### config.mk
export PLATFORM = ihp-sg13g2
export DESIGN_NAME = led_scan_timer
export DESIGN_NICKNAME = d
export VERILOG_FILES = /design/src/rtl/led_scan_timer.sv
export SDC_FILE = /design/constraint.sdc
export NUM_CORES = 1
export LEC_CHECK = 0
export BUFFER_PORTS_ARGS = -buffer_cell sg13g2_buf_2
export CORE_MARGIN = 20
export CORE_UTILIZATION = 50
export DETAILED_ROUTE_END_ITERATION = 10
export PLACE_DENSITY = 0.77
export SETUP_SLACK_MARGIN = 0.5
export SYNTH_ARGS = -nofsm -noshare
export SYNTH_HDL_FRONTEND = slang
export SYNTH_SLANG_ARGS = --single-unit
export TNS_END_PERCENT = 10
### constraint.sdc
create_clock -name clk -period 2.83 [get_ports clk]
set_input_delay 0.283 -clock clk [delete_from_list [all_inputs] [get_ports clk]]
set_output_delay 0.283 -clock clk [all_outputs]
set_load 0.1 [all_outputs]
### src/rtl/led_scan_timer.sv
`timescale 1ns/1ps
// led_scan_timer: derives PWM tick/phase, row scan with blanking, frame strobe
// and the oscillator standby handshake from the OSCH output clock.
module led_scan_timer #(
  parameter int unsigned ROWS      = 8,
  parameter int unsigned PWM_BITS  = 4,
  parameter int unsigned PRESC_W   = 12,
  parameter int unsigned PRESC_DEF = 16,
  parameter int unsigned BLANK_CYC = 4,
  localparam int unsigned ROW_W    = $clog2(ROWS)
) (
  input  logic                clk,
  input  logic                rst_n,
  input  logic                en,
  input  logic                presc_load,
  input  logic [PRESC_W-1:0]  presc_val,
  input  logic                stdby_req,
  output logic                stdby_ok,
  output logic [ROW_W-1:0]    row_idx,
  output logic [ROWS-1:0]     row_sel,
  output logic [PWM_BITS-1:0] pwm_phase,
  output logic                pwm_tick,
  output logic                blank,
  output logic                frame_strobe
);

  localparam int unsigned BLANK_W = $clog2(BLANK_CYC + 1);
  localparam logic [ROW_W-1:0]   ROW_LAST   = ROW_W'(ROWS - 1);
  localparam logic [BLANK_W-1:0] BLANK_LAST = BLANK_W'(BLANK_CYC - 1);

  typedef enum logic [1:0] {BLANK, SCAN, SLEEP} state_t;

  state_t               state, state_n;
  logic [PRESC_W-1:0]   presc_cnt;
  logic [PRESC_W-1:0]   divisor;
  logic [PRESC_W-1:0]   pend_val;
  logic                 pend_valid;
  logic [BLANK_W-1:0]   blank_cnt;
  logic [PRESC_W-1:0]   load_clamped;
  logic                 term;
  logic                 row_end;
  logic                 blank_adv;

  // Divisors below 2 would make the prescaler degenerate; clamp them.
  assign load_clamped = (presc_val < PRESC_W'(2)) ? PRESC_W'(2) : presc_val;

  // Standby grant is combinational so it drops even while clk is stopped.
  assign stdby_ok = (state == SLEEP) && stdby_req;

  // One-hot row enable, only while actively scanning.
  always_comb begin
    row_sel = '0;
    if (state == SCAN) row_sel[row_idx] = 1'b1;
  end

  // State register.
  always_ff @(posedge clk or negedge rst_n) begin
    if (!rst_n) state <= BLANK;
    else        state <= state_n;
  end

  // Next-state logic, prescaler terminal count and row-end detection.
  always_comb begin
    // >= rather than == guards against a divisor shrunk while the count was held
    term      = (state == SCAN) && en && (presc_cnt >= divisor - PRESC_W'(1));
    row_end   = term && (pwm_phase == '1);
    state_n   = state;
    unique case (state)
      BLANK: begin
        if (!en)                          state_n = stdby_req ? SLEEP : BLANK;
        else if (blank_cnt == BLANK_LAST) state_n = SCAN;
      end
      SCAN: begin
        if (!en)          state_n = stdby_req ? SLEEP : BLANK;
        else if (row_end) state_n = stdby_req ? SLEEP : BLANK;
      end
      SLEEP: begin
        if (!stdby_req) state_n = BLANK;
      end
      default: state_n = BLANK;
    endcase
    blank_adv = (state == BLANK) && en && (state_n == BLANK);
  end

  // Counters, registered outputs and divisor management.
  always_ff @(posedge clk or negedge rst_n) begin
    if (!rst_n) begin
      presc_cnt    <= '0;
      pwm_phase    <= '0;
      row_idx      <= '0;
      blank_cnt    <= '0;
      pwm_tick     <= 1'b0;
      frame_strobe <= 1'b0;
      blank        <= 1'b1;
      divisor      <= PRESC_W'(PRESC_DEF);
      pend_val     <= PRESC_W'(PRESC_DEF);
      pend_valid   <= 1'b0;
    end else begin
      pwm_tick     <= term;
      frame_strobe <= row_end && (row_idx == ROW_LAST);
      blank        <= (state_n != SCAN);
      blank_cnt    <= blank_adv ? blank_cnt + BLANK_W'(1) : '0;

      if (term) begin
        presc_cnt <= '0;
        pwm_phase <= pwm_phase + PWM_BITS'(1);
        if (row_end) row_idx <= (row_idx == ROW_LAST) ? '0 : row_idx + ROW_W'(1);
      end else if (state == SCAN && en) begin
        presc_cnt <= presc_cnt + PRESC_W'(1);
      end

      // Outside SCAN a load takes effect at once; a value still pending from an
      // interrupted row is applied on the first non-SCAN cycle.
      if (state != SCAN) begin
        if (presc_load) begin
          divisor    <= load_clamped;
          pend_valid <= 1'b0;
        end else if (pend_valid) begin
          divisor    <= pend_val;
          pend_valid <= 1'b0;
        end
      end else begin
        if (term && pend_valid) begin
          divisor    <= pend_val;
          pend_valid <= 1'b0;
        end
        if (presc_load) begin
          pend_val   <= load_clamped;
          pend_valid <= 1'b1;
        end
      end
    end
  end

endmodule

[Word level (Yosys, flattened, before mapping)]
Index checks and enable logic that the tools add are counted.
Storage, ports and cells
  word-level logic and storage cells: 68
  bits of input ports: 17
  output and inout port bits: 19
  register bits: 52
Cells by class
  bitwise gates (word level): 1
  add/sub/neg operators: 5
  order comparisons: 4
  eq/ne operators: 8
  reductions and logical operators: 17
  muxes and demuxes: 22
Operators by type and width (number)
  two-way mux 12 bit: 7
  adder 12 x 1 -> 12 bit, second input constant: 1
  >= comparator 12 bit: 1
  less-than comparator 12 x 2 -> 1 bit, second input constant: 1
  two-way mux 2 bit: 6
  subtractor 12 x 1 -> 12 bit, second input constant: 1
  logical AND 1 bit: 9
  two-way mux 8 bit: 1
  adder 3 x 1 -> 3 bit, second input constant: 2
  two-way mux 3 bit: 2
  one-hot mux 2 bit (3 select lines): 1
  AND reduction 2 bit: 3
  adder 4 x 1 -> 4 bit, second input constant: 1
  == test 4 bit, second input constant: 1
  zero test 2 bit: 2
  less-than comparator 3 x 4 -> 1 bit, second input constant: 1
  two-way mux 1 bit: 4
  inequality test 2 x 1 -> 1 bit, second input constant: 2
  nonzero test 2 bit: 2
  demux 1 bit (select 3 bit): 1
  == test 3 x 2 -> 1 bit, second input constant: 1
  == test 3 bit, second input constant: 1
  >= comparator 3 x 1 -> 1 bit, second input constant: 1
  inequality test 3 bit, second input constant: 1
  4 further kinds: 4

[Longest topological paths before layout]
Gate-level depths: netlist (run 1).
  word-level depth: 10
  mapped depth: 10
  depth with buffers taken out: 8

[Worst setup path after synthesis (run 1)]
Ideal clock, no wire load.
  kind: register to output
  start point: register row_idx[0]
  end point: output row_sel[1]
  arrival: 1904 ps
  cell stages (with the launch flop): 3
  setup slack: 643 ps
  path buffers: 0
  path through: dfrbpq_1 nand2_1 nor4_1
On the way
  longest elaborated chain between the ends: 5
  elaborated cells on any way between the ends: 6
  classes of those cells: order compare (2); mux (3); reduce/logical (1)
Ends and longest elaborated chain
  start, declared: RTL line 19  | output logic [ROW_W-1:0] row_idx,
  start signal, assigned: RTL line 107  | if (row_end) row_idx <= (row_idx == ROW_LAST) ? '0 : row_idx + ROW_W'(1);
  less-than comparator 3 x 4 -> 1 bit (not written as such) / >= comparator 3 x 1 -> 1 bit (equally long branches): RTL line 53  | if (state == SCAN) row_sel[row_idx] = 1'b1;
  logical AND 1 bit (not written as such): RTL line 53
  two-way mux 1 bit (not written as such): RTL line 53
  demux 1 bit (select 3 bit) *: RTL line 53
  two-way mux 8 bit *: RTL line 53
  end, declared: RTL line 20  | output logic [ROWS-1:0] row_sel,
Every way passes the cells marked *; elsewhere a longest branch is shown, timed or not.

[Worst setup path in the final report (run 1)]
  start point: register divisor[1]
  end point: register frame_strobe
On the way
  longest elaborated chain between the ends: 5
Ends and longest elaborated chain
  start, declared: RTL line 35  | logic [PRESC_W-1:0] divisor;
  start signal, assigned: RTL line 95  | divisor <= PRESC_W'(PRESC_DEF);
  start signal, assigned: RTL line 116  | divisor <= load_clamped;
  start signal, assigned: RTL line 119  | divisor <= pend_val;
  subtractor 12 x 1 -> 12 bit: RTL line 65  | term = (state == SCAN) && en && (presc_cnt >= divisor - PRESC_W'(1));
  >= comparator 12 bit: RTL line 65
  logical AND 1 bit: RTL line 65
  logical AND 1 bit: RTL line 66  | row_end = term && (pwm_phase == '1);
  logical AND 1 bit: RTL line 100  | frame_strobe <= row_end && (row_idx == ROW_LAST);
  end signal, assigned: RTL line 100
  end, declared: RTL line 24  | output logic frame_strobe
Every way passes these cells.
A chain may end at the register's enable or synchronous reset.

==> results.cfg, run 1 <==
[drt]
dr_wl_metal3_mm = 3.765
wl_metal2_mm = 4.816
first_iter_violations = 122
dr.pass1.iters = 4
wl_per_cell_um = 23.73
postRouteAntennaNets = 0
drc_errors = 0
via_count = 2350
viasPerCell = 6.386
route.metal4.wl_um = 143
totalWireLength_mm = 8.733

[setup_path]
endpoint = frame_strobe
required_ps = 2960
crit_path_start_kind = flop
rr_worst_depth = 8
crit_start = divisor[1]
crit_arrival_ps = 2080
crit_type = flop to flop
path_max_fanout = 8
cp_top_family = simple AND/OR/NAND/NOR gates
r2r_start = divisor[1]
crit_path_cell_trace = or4_1 -> nor4_1 -> a21o_1 -> o21ai_1 -> a21oi_2 -> buf_1 -> and4_1 -> and4_1
critPathMaxStageDelay_ps = 350
crit_path_frequent_cell = and4_1
cp_num_buf_inv = 1
r2r_slack_ps = 880
endpoint_kind = flop
crit_slowest_cell = nor4_1
timing.rr.end = frame_strobe
crit_cells = 8

[sta]
post-route-period-util = 0.6891
hold_slack_ps = 204.8
period_minus_slack_ps = 1950
tns_ps = 0
hold_viol = 0
rsz0062_at_grt = no
fmax_ghz = 0.5128
fin_ws_ps = 879.8
worst_pin_slew_ps = 363.9
slew_viol_final = 0
drv_fanout = 0
clock_skew_ps = 7.843
slew_headroom = 0.8549
setup-violations-final = 0

[clock_tree]
cts_buffers = 9
clock_latency_ps = 240
clockBufferDepth = 2
htreeDepth = 3
cts_tree = built
ctsResizeCount = 0
cts_hold_buffers = 0
clk_pin_slew_ps = 50
cts_setup_buffers = 0
clock-sinks = 52
cts-root-buf = buf_4

[cells_and_area]
syn2layout_area_growth_pct = 9.227
n_antenna_cell = 0
drive_gt1_frac = 0.1332
nets = 383
final_common_cell = dfrbpq_1
mostFrequentLayoutCells = dfrbpq_1, buf_2, mux2_1, buf_1
num-fill-cells = 521

[die]
num_rows = 26
pin_count = 36
n_tap_cell = 0
dieArea_mm2 = 0.02057
core_area_mm2 = 0.01014
die_h_um = 143.4
start_util = 0.5274
dieWidth_um = 143.4

[worst_hold_path]
min_path_type = input pin to flop

[synth]
synth_compound_area_frac = 0.08749
seq_area_frac_synth = 0.4763
synthTopCellsByArea = dfrbpq_1, mux2_1, xnor2_1
synthXorXnorAreaFrac = 0.05428
ys_ff_latch = 52
synth_nets = 325
ys_types = 32
syn_inst = 308
synth_comb_area_leader = simple AND/OR/NAND/NOR gates
synth_warnings = 1
syn_area_per_cell_um2 = 17.37
muxShareOfSynthArea = 0.1052
yosys.area_share.simple = 0.2337
synth_area_mm2 = 0.005349
yosysTopAreaCell = dfrbpq_1
synth_top_cell_area_share = 0.4763

[place]
portBuffers = 35
dp_hpwl_mm = 6.782
dp_slack_ps = 909.6
gp_congestion = 0.5112

[status]
outcome = finished, final reports clean

[global_routing]
grt_pass1_wl_mm = 14.00
grt_usage = 0.06113
grt_pass1_vias = 2383
grt_max_degree = 9
grt.overflow.total = 0
antenna_found_initial = 0

[power_and_ir_drop]
power_leakage_nw = 302.5
ir_drop_mv = 1.911
powerDensity_mw_per_mm2 = 277.8
power_mw = 1.623

[run]
cap_violations = 0
## flip-flops by register name (all words and copies together) (netlist names)
register      cells
blank             1
blank_cnt         3
divisor          12
frame_strobe      1
pend_val         12
pend_valid        1
presc_cnt        12
pwm_phase         4
pwm_tick          1
row_idx           3
state             2
## cell usage after synthesis
| master | count |
|---|---|
| a21o_1 | 3 |
| a21oi_1 | 6 |
| a21oi_2 | 1 |
| a221oi_1 | 10 |
| a22oi_1 | 4 |
| and2_1 | 7 |
| and4_1 | 6 |
| buf_1 | 6 |
| buf_4 | 2 |
| buf_8 | 3 |
| dfrbpq_1 | 52 |
| inv_1 | 16 |
| mux2_1 | 31 |
| nand2_1 | 22 |
| nand2b_1 | 13 |
| nand3_1 | 16 |
| nand3b_1 | 3 |
| nand4_1 | 5 |
| nor2_1 | 22 |
| nor2_2 | 1 |
| nor2b_1 | 7 |
| nor2b_2 | 1 |
| nor3_1 | 17 |
| nor3_2 | 1 |
| nor4_1 | 7 |
| nor4_2 | 1 |
| o21ai_1 | 19 |
| or2_1 | 3 |
| or3_1 | 1 |
| or4_1 | 2 |
| xnor2_1 | 15 |
| xor2_1 | 5 |
## tightest hold or removal path: stages
cell     delay [ps]
buf_2            60
inv_1            40
a21oi_1          30
## power by group
part           internal (mW)  switching (mW)
Combinational         0.0999           0.120
Clock                  0.121           0.160
Sequential              1.08          0.0447
## through the flow
step / util / instance area (um^2) / std cells
final: 0.5760 / 5842 / 368
after global routing: 0.5760 / 5842 / 368
after CTS: 0.5760 / 5842 / 368
after detailed placement: 0.5610 / 5690 / 355
after global placement: 0.5610 / 5690 / 355
after floorplan: - / 5349 / 308
## cells by family after synthesis
kind of cell,count (synthesis)
AOI/OAI and AO/OA,43
xor gates and xnor gates,20
buffers and inverters,27
DFF,52
muxes,31
and+or+nand+nor,135
## area by class of cell
class,count,area [um^2],area share
clock buffer,9,130.6,0.02236
clock inverter,4,21.77,0.003727
inverter,16,87.09,0.01491
multi-input combinational,229,2571,0.4401
sequential,52,2547,0.4360
timing repair buffer,58,484.4,0.08292
## worst min-delay path by stage
stage                 start  slack, ps      endpoint  cells after the start
2_1_floorplan  blank_cnt[2]        250  blank_cnt[2]                      2
3_3_place_gp   blank_cnt[2]        260  blank_cnt[2]                      2
3_5_place_dp   blank_cnt[2]        270  blank_cnt[2]                      2
4_1_cts           stdby_req        190      state[1]                      3
5_1_grt        presc_val[4]        180   pend_val[4]                      2
6_report          stdby_req        200      state[1]                      3
## layer usage
layer	track usage	up-vias	part of all wire
Metal5	0.0003564	-	0.00092
Metal1	-	1252	-
Metal2	0.1570	1062	0.55
Metal3	0.09445	34	0.43
Metal4	0	2	0.016
(Power assumes the default switching activity.)
==> inputs of run 2 (changes only) <==
Settings changed: ABC_AREA set to 1, PLACE_DENSITY 0.77 to 0.81.
Clock period 2.83 ns to 1.7 ns, I/O delays scaled along.
==> results.cfg, run 2 <==
[status]
outcome = finished with violations
violations = negative setup slack

[clock_tree]
clock_latency_ps = 230
cts_buffers = 9
cts-root-buf = buf_4
cts_tree = built
clockBufferDepth = 2
htreeDepth = 3
clock-sinks = 52
clk_pin_slew_ps = 50
cts_hold_buffers = 0

[place]
portBuffers = 35
dp.cells = 413
dp_hpwl_mm = 6.556
dp_slack_ps = -60.88
gp_congestion = 0.5117

[synth]
synth_warnings = 1
synth_area_mm2 = 0.005040
seq_area_frac_synth = 0.5054
synth_top_cell_area_share = 0.5054
yosys-top-cells-count = nand2_1, nor2_1, dfrbpq_1
post-synth-top-count-cell = nand2_1
syn_inst = 356
ys.flop_type = dfrbpq_1
synthTopCellsByArea = dfrbpq_1, nand2_1, nor2_1
syn_area_per_cell_um2 = 14.16
ys_ff_latch = 52
synth_nets = 373
yosysTopAreaCell = dfrbpq_1
ys_types = 23

[sta]
rsz0062_at_grt = yes
hold_slack_ps = 96.89
worst_pin_slew_ps = 284.4
fin_ws_ps = -56.00
fmax_ghz = 0.5695
period_minus_slack_ps = 1756
slew_viol_final = 0
clock_skew_ps = 7.117
hold_viol = 0
drv_fanout = 0
slew_headroom = 0.8866
post-route-period-util = 1.033
setup-violations-final = 12

[setup_path]
crit_path_frequent_cell = nor2_2
crit_type = flop to flop
endpoint_kind = flop
cp_top_family = simple AND/OR/NAND/NOR gates
crit_cells = 14
crit_slowest_cell = dfrbpq_2
r2r_start = divisor[1]
path_max_fanout = 7
crit_arrival_ps = 1860
crit_start = divisor[1]
crit_path_start_kind = flop
rr_worst_depth = 14
r2r_slack_ps = -60
crit_path_cell_trace = nor2_2 -> nand4_1 -> nor3_2 -> nand3_1 -> buf_4 -> nor2_2 -> xnor2_1 -> nor2_1 -> a21oi_2 -> nand2_2 -> nand2_2 -> nor2_2 -> nand3_1 -> o21ai_1
cp_num_buf_inv = 1
required_ps = 1800
critPathMaxStageDelay_ps = 200

[die]
n_tap_cell = 0
die_h_um = 140.4
pin_count = 36
dieArea_mm2 = 0.01971
dieWidth_um = 140.4
num_rows = 25
start_util = 0.5342
core_area_mm2 = 0.009435

[drt]
drc_errors = 0
viasPerCell = 5.567
dr.pass1.iters = 4
postRouteAntennaNets = 0
totalWireLength_mm = 8.814
first_iter_violations = 138
via_count = 2466
wl_per_cell_um = 19.90

[global_routing]
grt_usage = 0.06272
grt.overflow.total = 0
grt_pass1_vias = 2421
antenna_found_initial = 0
grt_pass1_wl_mm = 14.22
grt_max_degree = 9

[cells_and_area]
drive_gt1_frac = 0.2393
reg_top3 = divisor (12), pend_val (12), presc_cnt (12)
final_common_cell = nand2_1
mostFrequentLayoutCells = nand2_1, nor2_1, inv_1, dfrbpq_1, buf_1
num-fill-cells = 474
syn2layout_area_growth_pct = 19.29
fin_cells = 443
n_antenna_cell = 0
nets = 455

[worst_hold_path]
min_path_type = input pin to flop
hold_path_depth = 2
hp-start = presc_val[4]

[power_and_ir_drop]
power_leakage_nw = 248.4
powerDensity_mw_per_mm2 = 435.4
power_mw = 2.618
ir_drop_mv = 2.991

[run]
cap_violations = 0
## run 2: cell count changes in the layout (fill, tap and decap cells not counted), sizes merged, moves of 7 or more
| cell | before | now |
|---|---|---|
| xnor2 | 15 | 8 |
| nand3 | 16 | 25 |
| nor2 | 23 | 61 |
| buf | 67 | 91 |
| and2 | 7 | 0 |
| inv | 20 | 51 |
| nand2 | 22 | 77 |
| nand2b | 13 | 2 |
| a221oi | 10 | 0 |
| a21oi | 7 | 34 |
| mux2 | 31 | 0 |
| o21ai | 19 | 9 |
## run 2: layout make-up
cell class                 instances  area, um^2  area share
sequential                        52        2556      0.4252
multi-input combinational        249        2279      0.3790
timing repair buffer              79       736.6      0.1225
inverter                          47       266.7     0.04436
clock buffer                      12       152.4     0.02535
clock inverter                     4       21.77    0.003621
## run 2: kinds of logic after synthesis
kind of cell	after synthesis	share of synthesized area
compound gates	43	0.07739
xor+xnor	8	0.02304
simple gates	198	0.3258
buf+inv	55	0.06839
flops	52	0.5054
## run 2: what timing repair did
action                                 in CTS  in global routing
pin swaps                                   5                 14
setup endpoints to repair                  45                 56
resized for setup                           6                 30
endpoints found under the hold margin       0                  0
setup buffers                              11                  3
## run 2: per-stage QoR
step	instance area, um^2	utilization	setup TNS (ps)
6_report	6013	0.6373	-140.2
4_1_cts	5848	0.6198	0
3_5_place_dp	5558	0.5890	-584.5
5_1_grt	6013	0.6373	-3347
3_3_place_gp	5558	0.5890	0
2_1_floorplan	5097	-	0
## run 2: worst reg2reg max path, stage by stage, from the launching register on
cell and delay (ps):
dfrbpq_2 200, nor2_2 70, nand4_1 160, nor3_2 130
nand3_1 120, buf_4 120, nor2_2 50, xnor2_1 110
nor2_1 110, a21oi_2 50, nand2_2 50, nand2_2 100
nor2_2 170, nand3_1 140, o21ai_1 70
## run 2: where the power goes
part,internal (mW),switching [mW]
sequential,1.79,0.0518
combinational,0.120,0.170
clock,0.222,0.268
## run 2: per-layer routing
metal   vias to the layer above  share of wire  GRT usage  routed length [um]
Metal1                     1346              -          -                   -
Metal2                     1075           0.57     0.1633                5035
Metal3                       45           0.40    0.09275                3533
Metal4                        0          0.028   0.004279                 245
Metal5                        -              0          0                   0
## run 2: worst paths after layout
check / end
setup / recovery: row_idx[1]
hold reg to reg: blank_cnt[0]
min in group asynchronous: divisor[8]
hold / removal: pend_val[4]
max in group asynchronous: presc_cnt[11]
setup reg to reg: row_idx[1]
==> inputs of run 3 (changes only) <==
Settings changed: PLACE_DENSITY 0.81 to unset, PLACE_DENSITY_LB_ADDON set to 0.12.
==> results.cfg, run 3 (same netlist as run 2, synthesis figures left out) <==
[global_routing]
grt_usage = 0.05887
grt_pass1_wl_mm = 13.39
metal2_usage = 0.1495
metal3_usage = 0.09293
grt_pass1_vias = 2343
antenna_found_initial = 0
grt_max_degree = 9
busiest_layer = Metal2
grt.overflow.total = 0
grt_util_metal4 = 0

[sta]
tns_ps = 0
rsz0062_at_grt = yes
clock_skew_ps = 6.702
drv_fanout = 0
slew_viol_final = 0
period_minus_slack_ps = 1660
fmax_ghz = 0.6023
worst_pin_slew_ps = 232.2
setup-violations-final = 0
slew_headroom = 0.9074
hold_viol = 0
post-route-period-util = 0.9767

[setup_path]
required_ps = 1820
endpoint_kind = flop
path_max_fanout = 8
crit_type = flop to flop
crit_path_start_kind = flop
crit_arrival_ps = 1780

[power_and_ir_drop]
power.internal_mw = 2.131
power_leakage_nw = 242.4
netSwitchingFraction = 0.1870
power.share.sequential = 0.700
comb_power_share = 0.112
power.switching_mw = 0.4902
ir_drop_mv = 4.910
pwr-share-clk = 0.188
powerDensity_mw_per_mm2 = 426.9

[drt]
via_count = 2418
viasPerCell = 5.434
drc_errors = 0
postRouteAntennaNets = 0
wl_per_cell_um = 19.00
first_iter_violations = 178
totalWireLength_mm = 8.453
dr.pass1.iters = 5

[clock_tree]
clockBufferDepth = 2
cts_buffers = 9
htreeDepth = 3
cts_hold_buffers = 0
cts_tree = built
clock-sinks = 52
cts-root-buf = buf_4
clk_pin_slew_ps = 50
clock_latency_ps = 240

[die]
pin_count = 36
die_h_um = 140.4
num_rows = 25
core_area_mm2 = 0.009435
start_util = 0.5342
dieArea_mm2 = 0.01971
dieWidth_um = 140.4
n_tap_cell = 0

[cells_and_area]
n_antenna_cell = 0
fin_cells = 445
num-fill-cells = 485
mostFrequentLayoutCells = nor2_1, dfrbpq_1, inv_1, nand2_1, buf_1
utilization = 0.6510
multiInputGateArea_mm2 = 0.002317
syn2layout_area_growth_pct = 21.85
final_common_cell = nor2_1
nets = 457
register_area_mm2 = 0.002555
drive_gt1_frac = 0.2652
reg_top3 = divisor (12), pend_val (12), presc_cnt (12)

[place]
dp_hpwl_mm = 6.367
gp_congestion = 0.5142
portBuffers = 35
dp.cells = 417

[run]
cap_violations = 0

[status]
outcome = finished, final reports clean

[worst_hold_path]
min_path_type = input pin to flop
==> run 3: cell count changes in the layout (fill, tap and decap cells not counted), sizes merged <==
cell	before	now
buf	91	93
==> run 3: path summary, 6_finish.rpt <==
check	from	end	slack [ps]	depth (start not counted)
worst max-delay path	divisor[1]	divisor[4]	40	15
worst min-delay path	presc_val[4]	pend_val[4]	80	2
worst max register to register	divisor[1]	divisor[4]	40	15
worst min register to register	blank_cnt[0]	blank_cnt[0]	280	1
max in group asynchronous	rst_n	row_idx[2]	1030	3
min in group asynchronous	rst_n	divisor[6]	180	1
==> run 3: power groups by stage <==
stage | Sequential [mW] | Combinational, mW | Clock (mW)
2_1_floorplan | 1.85 | 0.181 | 0
3_3_place_gp | 1.85 | 0.263 | 0
3_5_place_dp | 1.86 | 0.269 | 0
4_1_cts | 1.83 | 0.282 | 0.512
5_1_grt | 1.84 | 0.332 | 0.556
6_report | 1.83 | 0.294 | 0.493
==> run 3: cell type report <==
| cell class | count | share of cell area |
|---|---|---|
| Clock buffer | 12 | 0.02482 |
| Clock inverter | 4 | 0.003545 |
| Timing Repair Buffer | 81 | 0.1356 |
| Multi-Input combinational cell | 249 | 0.3773 |
| Sequential cell | 52 | 0.4160 |
| Inverter | 47 | 0.04284 |
==> run 3: what timing repair did <==
item                                    in CTS  in global routing
endpoints found under the setup margin      45                 52
pin swaps                                    2                 17
resized for setup                           11                 44
setup buffers                               10                  2
==> run 3: per-stage QoR <==
stage                     setup slack, ps  cell area (um^2)  hold slack [ps]  power [mW]
after floorplan                     101.5              5097            242.1       2.031
after global routing               -125.8              6142            66.94       2.730
after global placement              8.591              5605            259.6       2.117
after detailed placement           -21.80              5605            266.1       2.125
after CTS                           81.59              5908            73.49       2.627
final                               39.62              6142            83.16       2.622
==> run 3: layer usage <==
| layer | routed length [um] | vias to the layer above | part of all wire |
|---|---|---|---|
| Metal5 | 0 | - | 0 |
| Metal4 | 141 | 0 | 0.017 |
| Metal3 | 3609 | 28 | 0.43 |
| Metal2 | 4702 | 1034 | 0.56 |
| Metal1 | - | 1356 | - |
==> run 3: worst max-delay path, cell delays in order (launching register included) <==
cell and delay (ps):
dfrbpq_2 190, nor2_2 70, nand4_1 140, nor3_2 110, nand3_1 80, buf_2 110, nor3_2 80, xnor2_1 160
a21oi_2 100, nand2_2 60, nand3_1 100, nand2_2 80, nand2_2 90, buf_8 110, nand2_2 30, nand2_1 40
